**config.mk**
```make
export PLATFORM = ihp-sg13g2
export DESIGN_NAME = pipeline_mem_arbiter
export DESIGN_NICKNAME = d
export VERILOG_FILES = /design/src/rtl/pipeline_mem_arbiter.sv
export SDC_FILE = /design/constraint.sdc
export NUM_CORES = 1
export LEC_CHECK = 0
export ABC_CLOCK_PERIOD_IN_PS = 1360
export BUFFER_PORTS_ARGS = -buffer_cell sg13g2_buf_2
export CORE_UTILIZATION = 46
export DETAILED_ROUTE_END_ITERATION = 7
export GPL_ROUTABILITY_DRIVEN = 0
export PLACE_DENSITY = 0.85
export SYNTH_ARGS = -nofsm -noshare
export SYNTH_HDL_FRONTEND = slang
export SYNTH_SLANG_ARGS = --single-unit
```
**constraint.sdc**
```tcl
create_clock -name CLK -period 1.36 [get_ports CLK]
set_clock_uncertainty 0.05 [all_clocks]
set_input_delay 0.204 -clock CLK [delete_from_list [all_inputs] [get_ports CLK]]
set_output_delay 0.204 -clock CLK [all_outputs]
set_load 0.01 [all_outputs]
```
**src/rtl/pipeline_mem_arbiter.sv**
```systemverilog
// Arbitrates fetch and data accesses onto a single-ported RAM, with data taking priority.
// Optional one-entry fetch buffer is enabled by defining PIPELINE_MEM_ARBITER_IBUF_EN.
module pipeline_mem_arbiter #(
    parameter int unsigned TIMEOUT = 255
) (
    input  logic        CLK,
    input  logic        nRST,
    input  logic        iREN,
    input  logic [31:0] iaddr,
    input  logic        dREN,
    input  logic        dWEN,
    input  logic [31:0] daddr,
    input  logic [31:0] dstore,
    output logic        ihit,
    output logic [31:0] iload,
    output logic        dhit,
    output logic [31:0] dload,
    output logic        ramREN,
    output logic        ramWEN,
    output logic [31:0] ramaddr,
    output logic [31:0] ramstore,
    input  logic [31:0] ramload,
    input  logic        ramready,
    output logic        memerr
);

    localparam logic [31:0] BADWORD = 32'hBAD0BAD0;

    typedef enum logic [2:0] {IDLE, DACC, IACC, DRESP, IRESP} state_t;

    state_t      state;
    logic [7:0]  wait_cnt;
    logic [7:0]  cnt_sat;
    logic        timed_out;

    assign cnt_sat   = (wait_cnt == 8'hFF) ? 8'hFF : wait_cnt + 8'd1;
    // This cycle is the TIMEOUT-th one without ramready
    assign timed_out = ({24'd0, cnt_sat} >= TIMEOUT);

`ifdef PIPELINE_MEM_ARBITER_IBUF_EN
    logic        ibuf_valid;
    logic [31:0] ibuf_tag;
    logic [31:0] ibuf_data;
    logic        ibuf_hit;

    assign ibuf_hit = ibuf_valid && (ibuf_tag == iaddr);
`endif

    // RAM requests follow the requester's inputs live during the access states
    always_comb begin
        ramREN   = 1'b0;
        ramWEN   = 1'b0;
        ramaddr  = 32'd0;
        ramstore = 32'd0;
        case (state)
            DACC: begin
                ramaddr  = daddr;
                ramstore = dstore;
                ramWEN   = dWEN;
                ramREN   = dREN & ~dWEN;
            end
            IACC: begin
                ramaddr = iaddr;
                ramREN  = 1'b1;
            end
            default: ;
        endcase
    end

    always_ff @(posedge CLK) begin
        if (!nRST) begin
            state    <= IDLE;
            wait_cnt <= 8'd0;
            iload    <= 32'd0;
            dload    <= 32'd0;
            memerr   <= 1'b0;
            ihit     <= 1'b0;
            dhit     <= 1'b0;
`ifdef PIPELINE_MEM_ARBITER_IBUF_EN
            ibuf_valid <= 1'b0;
            ibuf_tag   <= 32'd0;
            ibuf_data  <= 32'd0;
`endif
        end else begin
            ihit <= 1'b0;
            dhit <= 1'b0;
            case (state)
                IDLE: begin
                    wait_cnt <= 8'd0;
                    if (dREN || dWEN) begin
                        state <= DACC;
                    end else if (iREN) begin
`ifdef PIPELINE_MEM_ARBITER_IBUF_EN
                        if (ibuf_hit) begin
                            iload <= ibuf_data;
                            ihit  <= 1'b1;
                            state <= IRESP;
                        end else begin
                            state <= IACC;
                        end
`else
                        state <= IACC;
`endif
                    end
                end
                DACC: begin
`ifdef PIPELINE_MEM_ARBITER_IBUF_EN
                    if (dWEN && (daddr == ibuf_tag)) ibuf_valid <= 1'b0;
`endif
                    if (ramready) begin
                        dload <= ramload;
                        dhit  <= 1'b1;
                        state <= DRESP;
                    end else if (timed_out) begin
                        dload  <= BADWORD;
                        memerr <= 1'b1;
                        dhit   <= 1'b1;
                        state  <= DRESP;
                    end else begin
                        wait_cnt <= cnt_sat;
                    end
                end
                IACC: begin
                    if (ramready) begin
                        iload <= ramload;
                        ihit  <= 1'b1;
                        state <= IRESP;
`ifdef PIPELINE_MEM_ARBITER_IBUF_EN
                        ibuf_valid <= 1'b1;
                        ibuf_tag   <= iaddr;
                        ibuf_data  <= ramload;
`endif
                    end else if (timed_out) begin
                        iload  <= BADWORD;
                        memerr <= 1'b1;
                        ihit   <= 1'b1;
                        state  <= IRESP;
                    end else begin
                        wait_cnt <= cnt_sat;
                    end
                end
                DRESP, IRESP: state <= IDLE;
                default:      state <= IDLE;
            endcase
        end
    end

endmodule
```
==> qor.txt, run 1 <==
STA
-----------------------------------------------------------------------------------------------
F_max                                                                                 691.9 MHz
RSZ-0062 raised after global routing                                                       true
Final setup margin                                                                  -0.08527 ns
Max-slew headroom at the worst pin                                                       88.40%
Transition time at the pin with the least slew margin                                 0.2908 ns
Worst hold-check slack                                                              0.009515 ns
Number of max-slew violations in the final report                                             0
Hold Violations, Final                                                                        0
Final setup violation count                                                                  57
Fin crit share                                                                           106.3%
Max-fanout violation count                                                                    1
Clock period minus final worst setup slack                                             1.445 ns

DIE
-----------------------------------------------------------------------------------------------
Die X                                                                                  163.3 um
Die Outline Area                                                                    26,670 um^2
Floorplan die height                                                                   163.3 um
Initial standard-cell utilization of the core                                            47.54%
I/O pin count                                                                               267
Number of rows in the core area                                                              33
Area of the core                                                                    15,930 um^2
Tapcell Cnt                                                                                   0

PLACE
-----------------------------------------------------------------------------------------------
Estimated wirelength of the detail-placed design                                       19.74 mm
Number of input and output port buffers inserted                                            266
Dpl cell area                                                                       10,410 um^2
Worst slack, placed                                                                  0.04214 ns

CLOCK TREE
-----------------------------------------------------------------------------------------------
Clock input transition at the sequential cells of the worst setup and hold paths        0.04 ns
Root buffer selected by CTS                                                               buf_4
Count of H-tree levels built during CTS                                                       4
CTS Buffer Depth                                                                              2
Number of clock sinks seen by CTS                                                            78
Worst-skew pair later-pin latency                                                       0.33 ns
Number of clock buffers inserted by TritonCTS                                                17
TritonCTS clock tree                                                                       done

DRT
-----------------------------------------------------------------------------------------------
Final antenna-violating net count                                                             0
Post-detailed-route wirelength per cell                                                28.51 um
First-pass iteration count of the detailed router                                             4
Final routed DRC violation total                                                              0
Number of vias in the routed layout                                                       5,064
Routed WL                                                                              25.80 mm
Number of vias per cell                                                                   5.596
First DRT Iteration DRCs                                                                    341

GRT
-----------------------------------------------------------------------------------------------
GRT Util Overall                                                                         12.37%
Metal4 demand-to-capacity share in global routing                                       0.1724%
Via count of the first global-routing pass                                                4,802
First-pass GRT wire length                                                             36.30 mm
Grt Metal2 use                                                                           34.90%
Global route hottest layer                                                               Metal2
Final global-route overflow total                                                             0
Global-route Metal3 utilization                                                          16.57%
Antenna violations before repair                                                              0
Largest net degree at the start of global routing                                            17

FINAL LAYOUT
-----------------------------------------------------------------------------------------------
Core utilization of the finished layout                                                  73.82%
Commonest cells after routing, fill and taps aside                                 buf_2, inv_1, tiehi
Share of post-route cells with drive strength above 1                                    36.46%
Post-route design area                                                              11,760 um^2
Final-stage net count                                                                     1,039
Most frequent standard cell in the layout excluding fill and tap cells                    buf_2
Number of antenna repair diodes                                                               0
Layout Area Growth over Synthesis                                                        55.28%

STATUS
-----------------------------------------------------------------------------------------------
Violated checks                                                                    fanout limit, setup timing
Status                                                                             finished, violations left

LOGIC SYNTHESIS
-----------------------------------------------------------------------------------------------
Sequential fraction of the synthesis area                                                50.48%
Synthesized area                                                                      7571 um^2
Yosys warnings                                                                                1
Synthesized area per cell                                                            15.20 um^2
Largest cells by area after synthesis                                              dfrbpq_1, inv_1, o21ai_1, and2_1, a22oi_1
Number of storage elements in the synthesis netlist                                          78
Library cell occupying the most area in the post-synthesis netlist                     dfrbpq_1
Synthesized instance count                                                                  498
Number of unique standard cell types used by synthesis                                       33
Top cell type's share of synthesized area                                                50.48%

POWER AND IR DROP
-----------------------------------------------------------------------------------------------
Peak VDD IR                                                                           0.01127 V
Leakage                                                                               0.3602 uW
Portion of total power attributed to the clock network                                    17.3%
Switching part of the total                                                              27.51%
Gate power share                                                                          39.4%
Sum of internal, switching and leakage power                                            8615 uW
Power Internal                                                                          6245 uW
Total net switching power                                                               2370 uW
Pwr dens                                                                           732.7 nW/um^2
Sequential Power Share                                                                    43.3%

CRITICAL PATH
-----------------------------------------------------------------------------------------------
Critical path capture point type                                                    output port
Critical Setup Path Class                                                          flip-flop to output port
Critical path launch point type                                                       flip-flop
Required time of the critical path                                                      1.11 ns
Data arrival time at the worst-slack endpoint                                           1.19 ns
Largest fanout on the critical path                                                           8
Reg2reg path depth                                                                            7

MIN PATH
-----------------------------------------------------------------------------------------------
Worst hold path stage count                                                                   3
Hold/Removal Path Class                                                            primary input to flip-flop

JOB
-----------------------------------------------------------------------------------------------
Total of max-cap violations                                                                   0

power groups by stage:
| stage | registers [uW] | logic (uW) | clock network (uW) |
|---|---|---|---|
| after floorplan | 3780 | 1390 | 0 |
| after global placement | 3730 | 2430 | 0 |
| after detailed placement | 3750 | 2520 | 0 |
| after CTS | 3720 | 3080 | 1500 |
| after global routing | 3750 | 3620 | 1600 |
| final | 3730 | 3390 | 1490 |
cells by family after synthesis:
| family | after synthesis | share of synthesized area, % |
|---|---|---|
| simple gates | 117 | 14.36 |
| buf+inv | 162 | 15.75 |
| other cells | 1 | 0.09587 |
| xor+xnor | 2 | 0.3835 |
| mux | 1 | 0.2397 |
| compound gates | 137 | 18.70 |
| flops | 78 | 50.48 |
final cells by class:
type                            instances  area (um^2)
Fill cell                             712         4169
Tie cell                               78        566.1
Multi-Input combinational cell        257         2571
Sequential cell                        78         3827
Timing Repair Buffer                  356         3754
Clock inverter                          2        10.89
Inverter                              117        636.9
Clock buffer                           17        391.9
critical path: stages, from the launching register on:
cell and delay [ns]:
dfrbpq_2 0.20, nor2_2 0.05, and2_2 0.18, buf_8 0.13, buf_16 0.08, a22oi_1 0.07
inv_1 0.06, buf_2 0.09
final timing paths:
check	start	endpoint	slack (ns)
min	ramload[14]	iload[14]	0.01
min reg2reg	dload[15]	dload[15]	0.24
max reg2reg	state[0]	iload[0]	0.05
max	state[1]	ramaddr[0]	-0.09
cells in the mapped netlist, drive strengths merged:
library cell  count
inv             117
dfrbpq           78
o21ai            55
buf              45
and2             41
a22oi            34
nand3            34
a21oi            28
a221oi           19
nor2              9
nand2b            7
nand2             6
and4              4
nor3              3
or2               3
and3              2
nand3b            2
nand4             2
nor4              2
a21o              1
mux2              1
nor2b             1
or3               1
tiehi             1
xnor2             1
xor2              1
flip-flops by register name (all words and copies together) (netlist names):
| register | cells |
|---|---|
| wait_cnt | 8 |
| iload | 32 |
| dload | 32 |
| ihit | 1 |
| state | 3 |
| dhit | 1 |
| memerr | 1 |
stage by stage:
| step | setup TNS, ns | std cells |
|---|---|---|
| after floorplan | 0 | 575 |
| after global placement | 0 | 850 |
| after detailed placement | 0 | 850 |
| after CTS | -0.7374 | 896 |
| after global routing | -5.357 | 905 |
| final | -1.299 | 905 |
timing repair:
item                       in CTS  in global routing
gates resized for setup        50                 21
setup endpoints to repair      64                 68
pin swaps                      27                 32
hold buffers                   14                  3
setup buffers                  13                  9
hold endpoints to repair       15                  3
per-layer routing:
metal   wire, um  vias to the layer above
Metal1         -                     2432
Metal2     15040                     2394
Metal3      9304                      236
Metal4      1453                        2
Metal5         5                        -
(Power assumes the default switching activity.)
==> run 2, diff against run 1 <==
- ABC_AREA: default -> 1
- CORE_UTILIZATION: 46 -> 47
- PLACE_DENSITY: 0.85 -> 0.86
==> qor.txt, run 2 <==
STATUS
-----------------------------------------------------------------------------------------------
Status                                                                             finished, violations left
Violated checks                                                                    fanout limit, setup timing

DIE
-----------------------------------------------------------------------------------------------
Tapcell Cnt                                                                                   0   unchanged
Initial standard-cell utilization of the core                                            48.54%   +1.0 points
Floorplan die height                                                                   163.3 um   about the same
Die X                                                                                  163.3 um   about the same
I/O pin count                                                                               267   unchanged
Number of rows in the core area                                                              33   unchanged
Die Outline Area                                                                    26,650 um^2   about the same
Area of the core                                                                    15,930 um^2   unchanged

GRT
-----------------------------------------------------------------------------------------------
Final global-route overflow total                                                             0   unchanged
GRT Util Overall                                                                         12.68%   +0.31 points
First-pass GRT wire length                                                             37.65 mm   +3.7%
Antenna violations before repair                                                              0   unchanged
Grt Metal2 use                                                                           32.40%   -2.5 points
Global-route Metal3 utilization                                                          19.02%   +2.5 points
Metal4 demand-to-capacity share in global routing                                       0.8790%   +0.71 points
Via count of the first global-routing pass                                                5,300   +10%
Largest net degree at the start of global routing                                            17   unchanged
Global route hottest layer                                                               Metal2

POWER AND IR DROP
-----------------------------------------------------------------------------------------------
Leakage                                                                               0.2969 uW   -18%
Gate power share                                                                          34.2%   -5.2 points
Sequential Power Share                                                                    45.7%   +2.4 points
Power Internal                                                                          5613 uW   -10%
Total net switching power                                                               1967 uW   -17%
Peak VDD IR                                                                           0.01030 V   -8.7%
Pwr dens                                                                           557.8 nW/um^2   -24%
Portion of total power attributed to the clock network                                    20.2%   +2.9 points
Switching part of the total                                                              25.95%   -1.6 points

PLACE
-----------------------------------------------------------------------------------------------
Estimated wirelength of the detail-placed design                                       18.67 mm   -5.4%
Number of input and output port buffers inserted                                            266   unchanged
Dpl cell area                                                                       10,960 um^2   +5.3%

MIN PATH
-----------------------------------------------------------------------------------------------
WHS Endpoint                                                                          dload[26]
Worst Hold Launch                                                                   ramload[26]
Hold/Removal Path Class                                                            primary input to flip-flop
Worst hold path stage count                                                                   3   unchanged

STA
-----------------------------------------------------------------------------------------------
Final setup violation count                                                                 138   +140%
Fin crit share                                                                           118.7%   +12 points
Max-fanout violation count                                                                    1   unchanged
F_max                                                                                 619.6 MHz   -10%
Hold Violations, Final                                                                        0   unchanged
Max-slew headroom at the worst pin                                                       90.04%   +1.6 points
Final setup margin                                                                   -0.2539 ns   -0.1686 ns
Number of max-slew violations in the final report                                             0   unchanged
Transition time at the pin with the least slew margin                                 0.2498 ns   -0.04104 ns
Clock period minus final worst setup slack                                             1.614 ns   +0.1686 ns
RSZ-0062 raised after global routing                                                       true
Sum of negative setup slack                                                           -22.29 ns   -20.99 ns

LOGIC SYNTHESIS
-----------------------------------------------------------------------------------------------
Yosys warnings                                                                                1   unchanged
Sequential fraction of the synthesis area                                                49.43%   -1.1 points
Synthesized area                                                                      7731 um^2   +2.1%
Library cell occupying the most area in the post-synthesis netlist                     dfrbpq_1
Number of unique standard cell types used by synthesis                                       18   -45%
Synthesized area per cell                                                            13.68 um^2   -10%
Number of storage elements in the synthesis netlist                                          78   unchanged
Main flop type after synthesis                                                         dfrbpq_1
Synthesized instance count                                                                  565   +13%
Cell with the most instances after synthesis                                            nand2_1
Top cell type's share of synthesized area                                                49.43%   -1.1 points
Largest cells by area after synthesis                                              dfrbpq_1, nand2_1, a21oi_1, o21ai_1, inv_1
Most frequent cells after synthesis                                                nand2_1, inv_1, dfrbpq_1, a21oi_1, o21ai_1

CRITICAL PATH
-----------------------------------------------------------------------------------------------
Critical path launch point type                                                       flip-flop
Cell repeated most along the worst path                                                 nand2_2
Reg2reg start                                                                       wait_cnt[0]
CP bufs+invs                                                                                  4   unchanged
Top delay family on crit path                                                      simple AND/OR/NAND/NOR gates
Reg2reg path depth                                                                           13   +6
Critical path capture point type                                                      flip-flop
Critical Setup Path Class                                                          flip-flop to flip-flop
Internal reg-to-reg setup slack                                                        -0.25 ns   -0.30 ns
Ordered cell list for the critical path                                            nand2_2, buf_2, nor2_2, buf_1, xnor2_1, o21ai_1, nand3_1, nand2_2, nand2_2, buf_8, buf_8, nand2_2, a21oi_2
Required time of the critical path                                                      1.52 ns   +0.41 ns
Max incr delay on CP                                                                    0.20 ns   about the same
Largest fanout on the critical path                                                           6   -2
Data arrival time at the worst-slack endpoint                                           1.77 ns   +0.58 ns
Cell with the largest stage delay on the worst path                                    dfrbpq_2
Capturing point of the worst reg2reg path                                             dload[18]

FINAL LAYOUT
-----------------------------------------------------------------------------------------------
Share of post-route cells with drive strength above 1                                    51.98%   +16 points
Final-stage net count                                                                     1,142   +9.9%
Layout Area Growth over Synthesis                                                        75.78%
Post-route design area                                                              13,590 um^2   +16%
Most frequent standard cell in the layout excluding fill and tap cells                    buf_2
Commonest cells after routing, fill and taps aside                                 buf_2, inv_1, tiehi
Number of antenna repair diodes                                                               0   unchanged
Fill cell count                                                                             503   -29%
Largest registers                                                                  dload x32, iload x32, wait_cnt x8

DRT
-----------------------------------------------------------------------------------------------
Routed WL                                                                              29.99 mm   +16%
First-pass iteration count of the detailed router                                             5   +1
Number of vias per cell                                                                   5.662   +1.2%
Final routed DRC violation total                                                              0   unchanged
Post-detailed-route wirelength per cell                                                29.76 um   +4.4%
Final antenna-violating net count                                                             0   unchanged
Number of vias in the routed layout                                                       5,707   +13%
First DRT Iteration DRCs                                                                    407   +19%

CLOCK TREE
-----------------------------------------------------------------------------------------------
TritonCTS clock tree                                                                       done
Number of clock sinks seen by CTS                                                            78   unchanged
Clock input transition at the sequential cells of the worst setup and hold paths        0.04 ns   about the same
Number of clock buffers inserted by TritonCTS                                                17   unchanged
Root buffer selected by CTS                                                               buf_4
Number of buffers inserted for hold repair after clock tree synthesis                         0   -14
CTS Buffer Depth                                                                              2   unchanged
Count of H-tree levels built during CTS                                                       4   unchanged
Worst-skew pair later-pin latency                                                       0.33 ns   about the same

JOB
-----------------------------------------------------------------------------------------------
Total of max-cap violations                                                                   0   unchanged

==> run 2: per-layer routing <==
metal | wire length (um) | part of all wire, %
Metal2 | 15530 | 52
Metal3 | 12170 | 41
Metal4 | 2299 | 7.7
Metal5 | 0 | 0
==> run 2: logic make-up after synthesis <==
logic type / share of synthesized area (%)
buf+inv: 10.84
other cells: 0.09387
compound gates: 16.90
xor+xnor: 0.5632
flops: 49.43
simple gates: 22.18
==> run 2: per-stage QoR <==
stage                     instances  util [%]  hold slack (ns)  power, uW  setup slack, ns
after CTS                       991     80.13          0.01743       7061         -0.08114
after detailed placement        940     68.79           0.2334       4982         -0.07927
after global placement          940     68.79           0.2291       4957          0.01154
after floorplan                 642         -           0.2220       4191          0.03903
after global routing           1008     85.33          0.01221       7807          -0.3073
final                          1008     85.33          0.02382       7580          -0.2539
==> run 2: layout make-up <==
| cell class | count | area [um^2] | area share [%] |
|---|---|---|---|
| Inverter | 88 | 488.1 | 3.591 |
| Clock buffer | 17 | 391.9 | 2.884 |
| Tie cell | 78 | 566.1 | 4.166 |
| Clock inverter | 2 | 10.89 | 0.08011 |
| Timing Repair Buffer | 387 | 4532 | 33.35 |
| Multi-Input combinational cell | 358 | 3774 | 27.77 |
| Sequential cell | 78 | 3827 | 28.16 |
==> run 2: how the worst max path moves through the flow <==
stage                 from     endpoint  slack [ns]  cells after the start
2_1_floorplan  wait_cnt[0]    iload[16]        0.04                     12
3_3_place_gp   wait_cnt[1]     dload[8]        0.01                     10
3_5_place_dp   wait_cnt[0]    dload[27]       -0.08                      9
4_1_cts           state[0]  ramaddr[29]       -0.08                      7
5_1_grt        wait_cnt[3]     state[1]       -0.31                     13
6_report       wait_cnt[0]    dload[18]       -0.25                     13
==> run 2: power groups by stage <==
stage	Combinational (uW)	Clock, uW	Sequential [uW]
floorplan	697	0	3490
global placement	1490	0	3470
detailed placement	1510	0	3470
CTS	2120	1490	3450
global route	2720	1610	3470
finish	2590	1530	3460
==> run 2: timing repair <==
item,in CTS,in global routing
endpoints found under the setup margin,129,143
setup buffers,33,22
hold endpoints to repair,0,0
pin swaps,27,36
gates resized for setup,178,119
==> run 2: worst reg2reg max path: stages (launching register included) <==
cell      delay [ns]
dfrbpq_2        0.20
nand2_2         0.07
buf_2           0.09
nor2_2          0.07
buf_1           0.09
xnor2_1         0.10
o21ai_1         0.13
nand3_1         0.19
nand2_2         0.10
nand2_2         0.10
buf_8           0.13
buf_8           0.09
nand2_2         0.04
a21oi_2         0.06
==> run 3, diff against run 2 <==
- BUFFER_PORTS_ARGS: -buffer_cell sg13g2_buf_2 -> default
- CORE_UTILIZATION: 47 -> 62
- DONT_BUFFER_PORTS: default -> 1
- PLACE_DENSITY: 0.86 -> 0.84
==> qor.txt, run 3 (synthesis results as in run 2) <==
STATUS
-----------------------------------------------------------------------------------------------
Status                                                                             finished, violations left
Violated checks                                                                    fanout limit, setup timing

FINAL LAYOUT
-----------------------------------------------------------------------------------------------
Final-stage net count                                                                       859   -25%
Number of antenna repair diodes                                                               0   unchanged
Most frequent standard cell in the layout excluding fill and tap cells                    inv_1
Share of post-route cells with drive strength above 1                                    28.41%   -24 points
Commonest cells after routing, fill and taps aside                                 inv_1, nand2_1, tiehi
Layout Area Growth over Synthesis                                                        40.69%
Fill cell count                                                                             309   -39%
Largest registers                                                                  dload x32, iload x32, wait_cnt x8

JOB
-----------------------------------------------------------------------------------------------
Total of max-cap violations                                                                   0   unchanged

CRITICAL PATH
-----------------------------------------------------------------------------------------------
Cell repeated most along the worst path                                                 nand2_2
Reg2reg start                                                                       wait_cnt[1]
Last element of the critical path                                                     dload[30]
Max incr delay on CP                                                                    0.19 ns   about the same
Setup crit start                                                                    wait_cnt[1]
Largest fanout on the critical path                                                           8   +2
Ordered cell list for the critical path                                            nand2_2, buf_1, nor2_2, nand2_2, nand2b_1, nand2_2, o21ai_1, nand3_1, nand2_2, nand2_2, buf_4, buf_8, nand2_1, a21oi_1
CP bufs+invs                                                                                  3   -1
Top delay family on crit path                                                      simple AND/OR/NAND/NOR gates
Critical path capture point type                                                      flip-flop
Internal reg-to-reg setup slack                                                        -0.27 ns   -0.02 ns
Reg2reg path depth                                                                           14   +1
Critical Setup Path Class                                                          flip-flop to flip-flop
Number of stages on the worst setup path                                                     14   +1
Critical path launch point type                                                       flip-flop
Required time of the critical path                                                      1.52 ns   about the same
Cell with the largest stage delay on the worst path                                    dfrbpq_2
Capturing point of the worst reg2reg path                                             dload[30]
Data arrival time at the worst-slack endpoint                                           1.79 ns   +0.02 ns

POWER AND IR DROP
-----------------------------------------------------------------------------------------------
Peak VDD IR                                                                           0.01277 V   +24%
Pwr dens                                                                           636.4 nW/um^2   +14%
Sequential Power Share                                                                    50.8%   +5.1 points
Leakage                                                                               0.1982 uW   -33%
Portion of total power attributed to the clock network                                    21.6%   +1.4 points
Gate power share                                                                          27.6%   -6.6 points
Total net switching power                                                               1717 uW   -13%
Power Internal                                                                          5205 uW   -7.3%
Switching part of the total                                                              24.81%   -1.1 points

CLOCK TREE
-----------------------------------------------------------------------------------------------
Count of H-tree levels built during CTS                                                       4   unchanged
Number of clock buffers inserted by TritonCTS                                                17   unchanged
Clock input transition at the sequential cells of the worst setup and hold paths        0.03 ns   about the same
CTS Buffer Depth                                                                              2   unchanged
Worst-skew pair later-pin latency                                                       0.33 ns   about the same
Number of clock sinks seen by CTS                                                            78   unchanged
Root buffer selected by CTS                                                               buf_4
TritonCTS clock tree                                                                       done

PLACE
-----------------------------------------------------------------------------------------------
Number of input and output port buffers inserted                                              0   -100%
Worst slack, placed                                                                  -0.1545 ns   -0.07525 ns
Estimated wirelength of the detail-placed design                                       16.16 mm   -13%

DIE
-----------------------------------------------------------------------------------------------
Area of the core                                                                    12,210 um^2   -23%
Floorplan die height                                                                   146.7 um   -10%
Tapcell Cnt                                                                                   0   unchanged
Initial standard-cell utilization of the core                                            63.33%   +15 points
I/O pin count                                                                               267   unchanged
Die Outline Area                                                                    21,510 um^2   -19%
Die X                                                                                  146.7 um   -10%
Number of rows in the core area                                                              29   -12%

STA
-----------------------------------------------------------------------------------------------
Worst hold-check slack                                                               0.02978 ns   +0.005954 ns
RSZ-0062 raised after global routing                                                       true
Final setup violation count                                                                 126   -8.7%
Clock period minus final worst setup slack                                             1.629 ns   +0.01502 ns
Hold Violations, Final                                                                        0   unchanged
Number of max-slew violations in the final report                                             0   unchanged
Final setup margin                                                                   -0.2689 ns   -0.01502 ns
Transition time at the pin with the least slew margin                                 0.2649 ns   +0.01505 ns
Max-slew headroom at the worst pin                                                       89.44%   -0.60 points
Max-fanout violation count                                                                    1   unchanged
Fin crit share                                                                           119.8%   +1.1 points
F_max                                                                                 613.9 MHz   -0.92%

GRT
-----------------------------------------------------------------------------------------------
Antenna violations before repair                                                              0   unchanged
First-pass GRT wire length                                                             31.92 mm   -15%
GRT Util Overall                                                                         13.46%   +0.78 points
Final global-route overflow total                                                             0   unchanged
Via count of the first global-routing pass                                                4,097   -23%
Largest net degree at the start of global routing                                            35   +18

DRT
-----------------------------------------------------------------------------------------------
First-pass iteration count of the detailed router                                             4   -1
Final routed DRC violation total                                                              0   unchanged
Number of vias in the routed layout                                                       4,662   -18%
Post-detailed-route wirelength per cell                                                34.36 um   +15%
First DRT Iteration DRCs                                                                    403   -0.98%
Routed WL                                                                              24.91 mm   -17%
Final antenna-violating net count                                                             0   unchanged
Number of vias per cell                                                                   6.430   +14%

MIN PATH
-----------------------------------------------------------------------------------------------
Hold/Removal Path Class                                                            primary input to flip-flop

==> run 3: cell types whose count changed in the layout (fill, tap and decap cells not counted), sizes merged <==
| cell | previous run | this run |
|---|---|---|
| dlygate4sd3 | 0 | 9 |
| buf | 404 | 112 |
==> run 3: final cells by class <==
type / instances / area [um^2] / share of cell area [%]
clock inverter: 2 / 10.89 / 0.1001
tie: 78 / 566.1 / 5.204
clock buffer: 17 / 391.9 / 3.603
sequential: 78 / 3825 / 35.16
multi-input combinational: 358 / 3616 / 33.24
inverter: 88 / 488.1 / 4.487
timing repair buffer: 104 / 1980 / 18.20
==> run 3: how the worst min path moves through the flow <==
stage                           start          end  cells after the start
after floorplan           wait_cnt[7]  wait_cnt[7]                      2
after global placement    wait_cnt[7]  wait_cnt[7]                      2
after detailed placement  wait_cnt[7]  wait_cnt[7]                      2
after CTS                 ramload[10]    iload[10]                      4
after global routing       ramload[8]     dload[8]                      4
final                      ramload[8]     dload[8]                      4
==> run 3: per-stage QoR <==
| step | total power [uW] | util, % | cells | area, um^2 | TNS, ns |
|---|---|---|---|---|---|
| floorplan | 4191 | - | 642 | 8290 | 0 |
| global placement | 4488 | 69.41 | 661 | 8473 | -0.1802 |
| detailed placement | 4519 | 69.41 | 661 | 8473 | -4.519 |
| CTS | 6488 | 83.75 | 707 | 10220 | -4.883 |
| global route | 7135 | 89.11 | 725 | 10880 | -26.59 |
| finish | 6922 | 89.11 | 725 | 10880 | -17.31 |
==> run 3: timing repair <==
action | 4_1_cts | 5_1_grt
setup buffers | 18 | 13
endpoints found under the setup margin | 119 | 142
hold endpoints to repair | 47 | 0
pin swaps | 32 | 43
gates resized for setup | 154 | 78
hold buffers | 9 | 0
==> run 3: layer usage <==
metal | GRT usage [%] | wire (um) | part of all wire (%)
Metal2 | 36.34 | 13320 | 53
Metal3 | 19.26 | 9874 | 40
Metal4 | 0.3647 | 1706 | 6.8
Metal5 | 0 | 11 | 0.044
==> run 3: worst min-delay path: stages <==
cell and delay, ns:
nand2_1 0.03, inv_1 0.04, nand2_1 0.05, a21oi_2 0.05
==> run 3: power by group through the flow <==
| stage | logic, uW | clock network [uW] | registers, uW |
|---|---|---|---|
| 5_1_grt | 2010 | 1590 | 3530 |
| 3_5_place_dp | 977 | 0 | 3540 |
| 4_1_cts | 1490 | 1480 | 3520 |
| 6_report | 1910 | 1490 | 3520 |
| 2_1_floorplan | 697 | 0 | 3490 |
| 3_3_place_gp | 950 | 0 | 3540 |
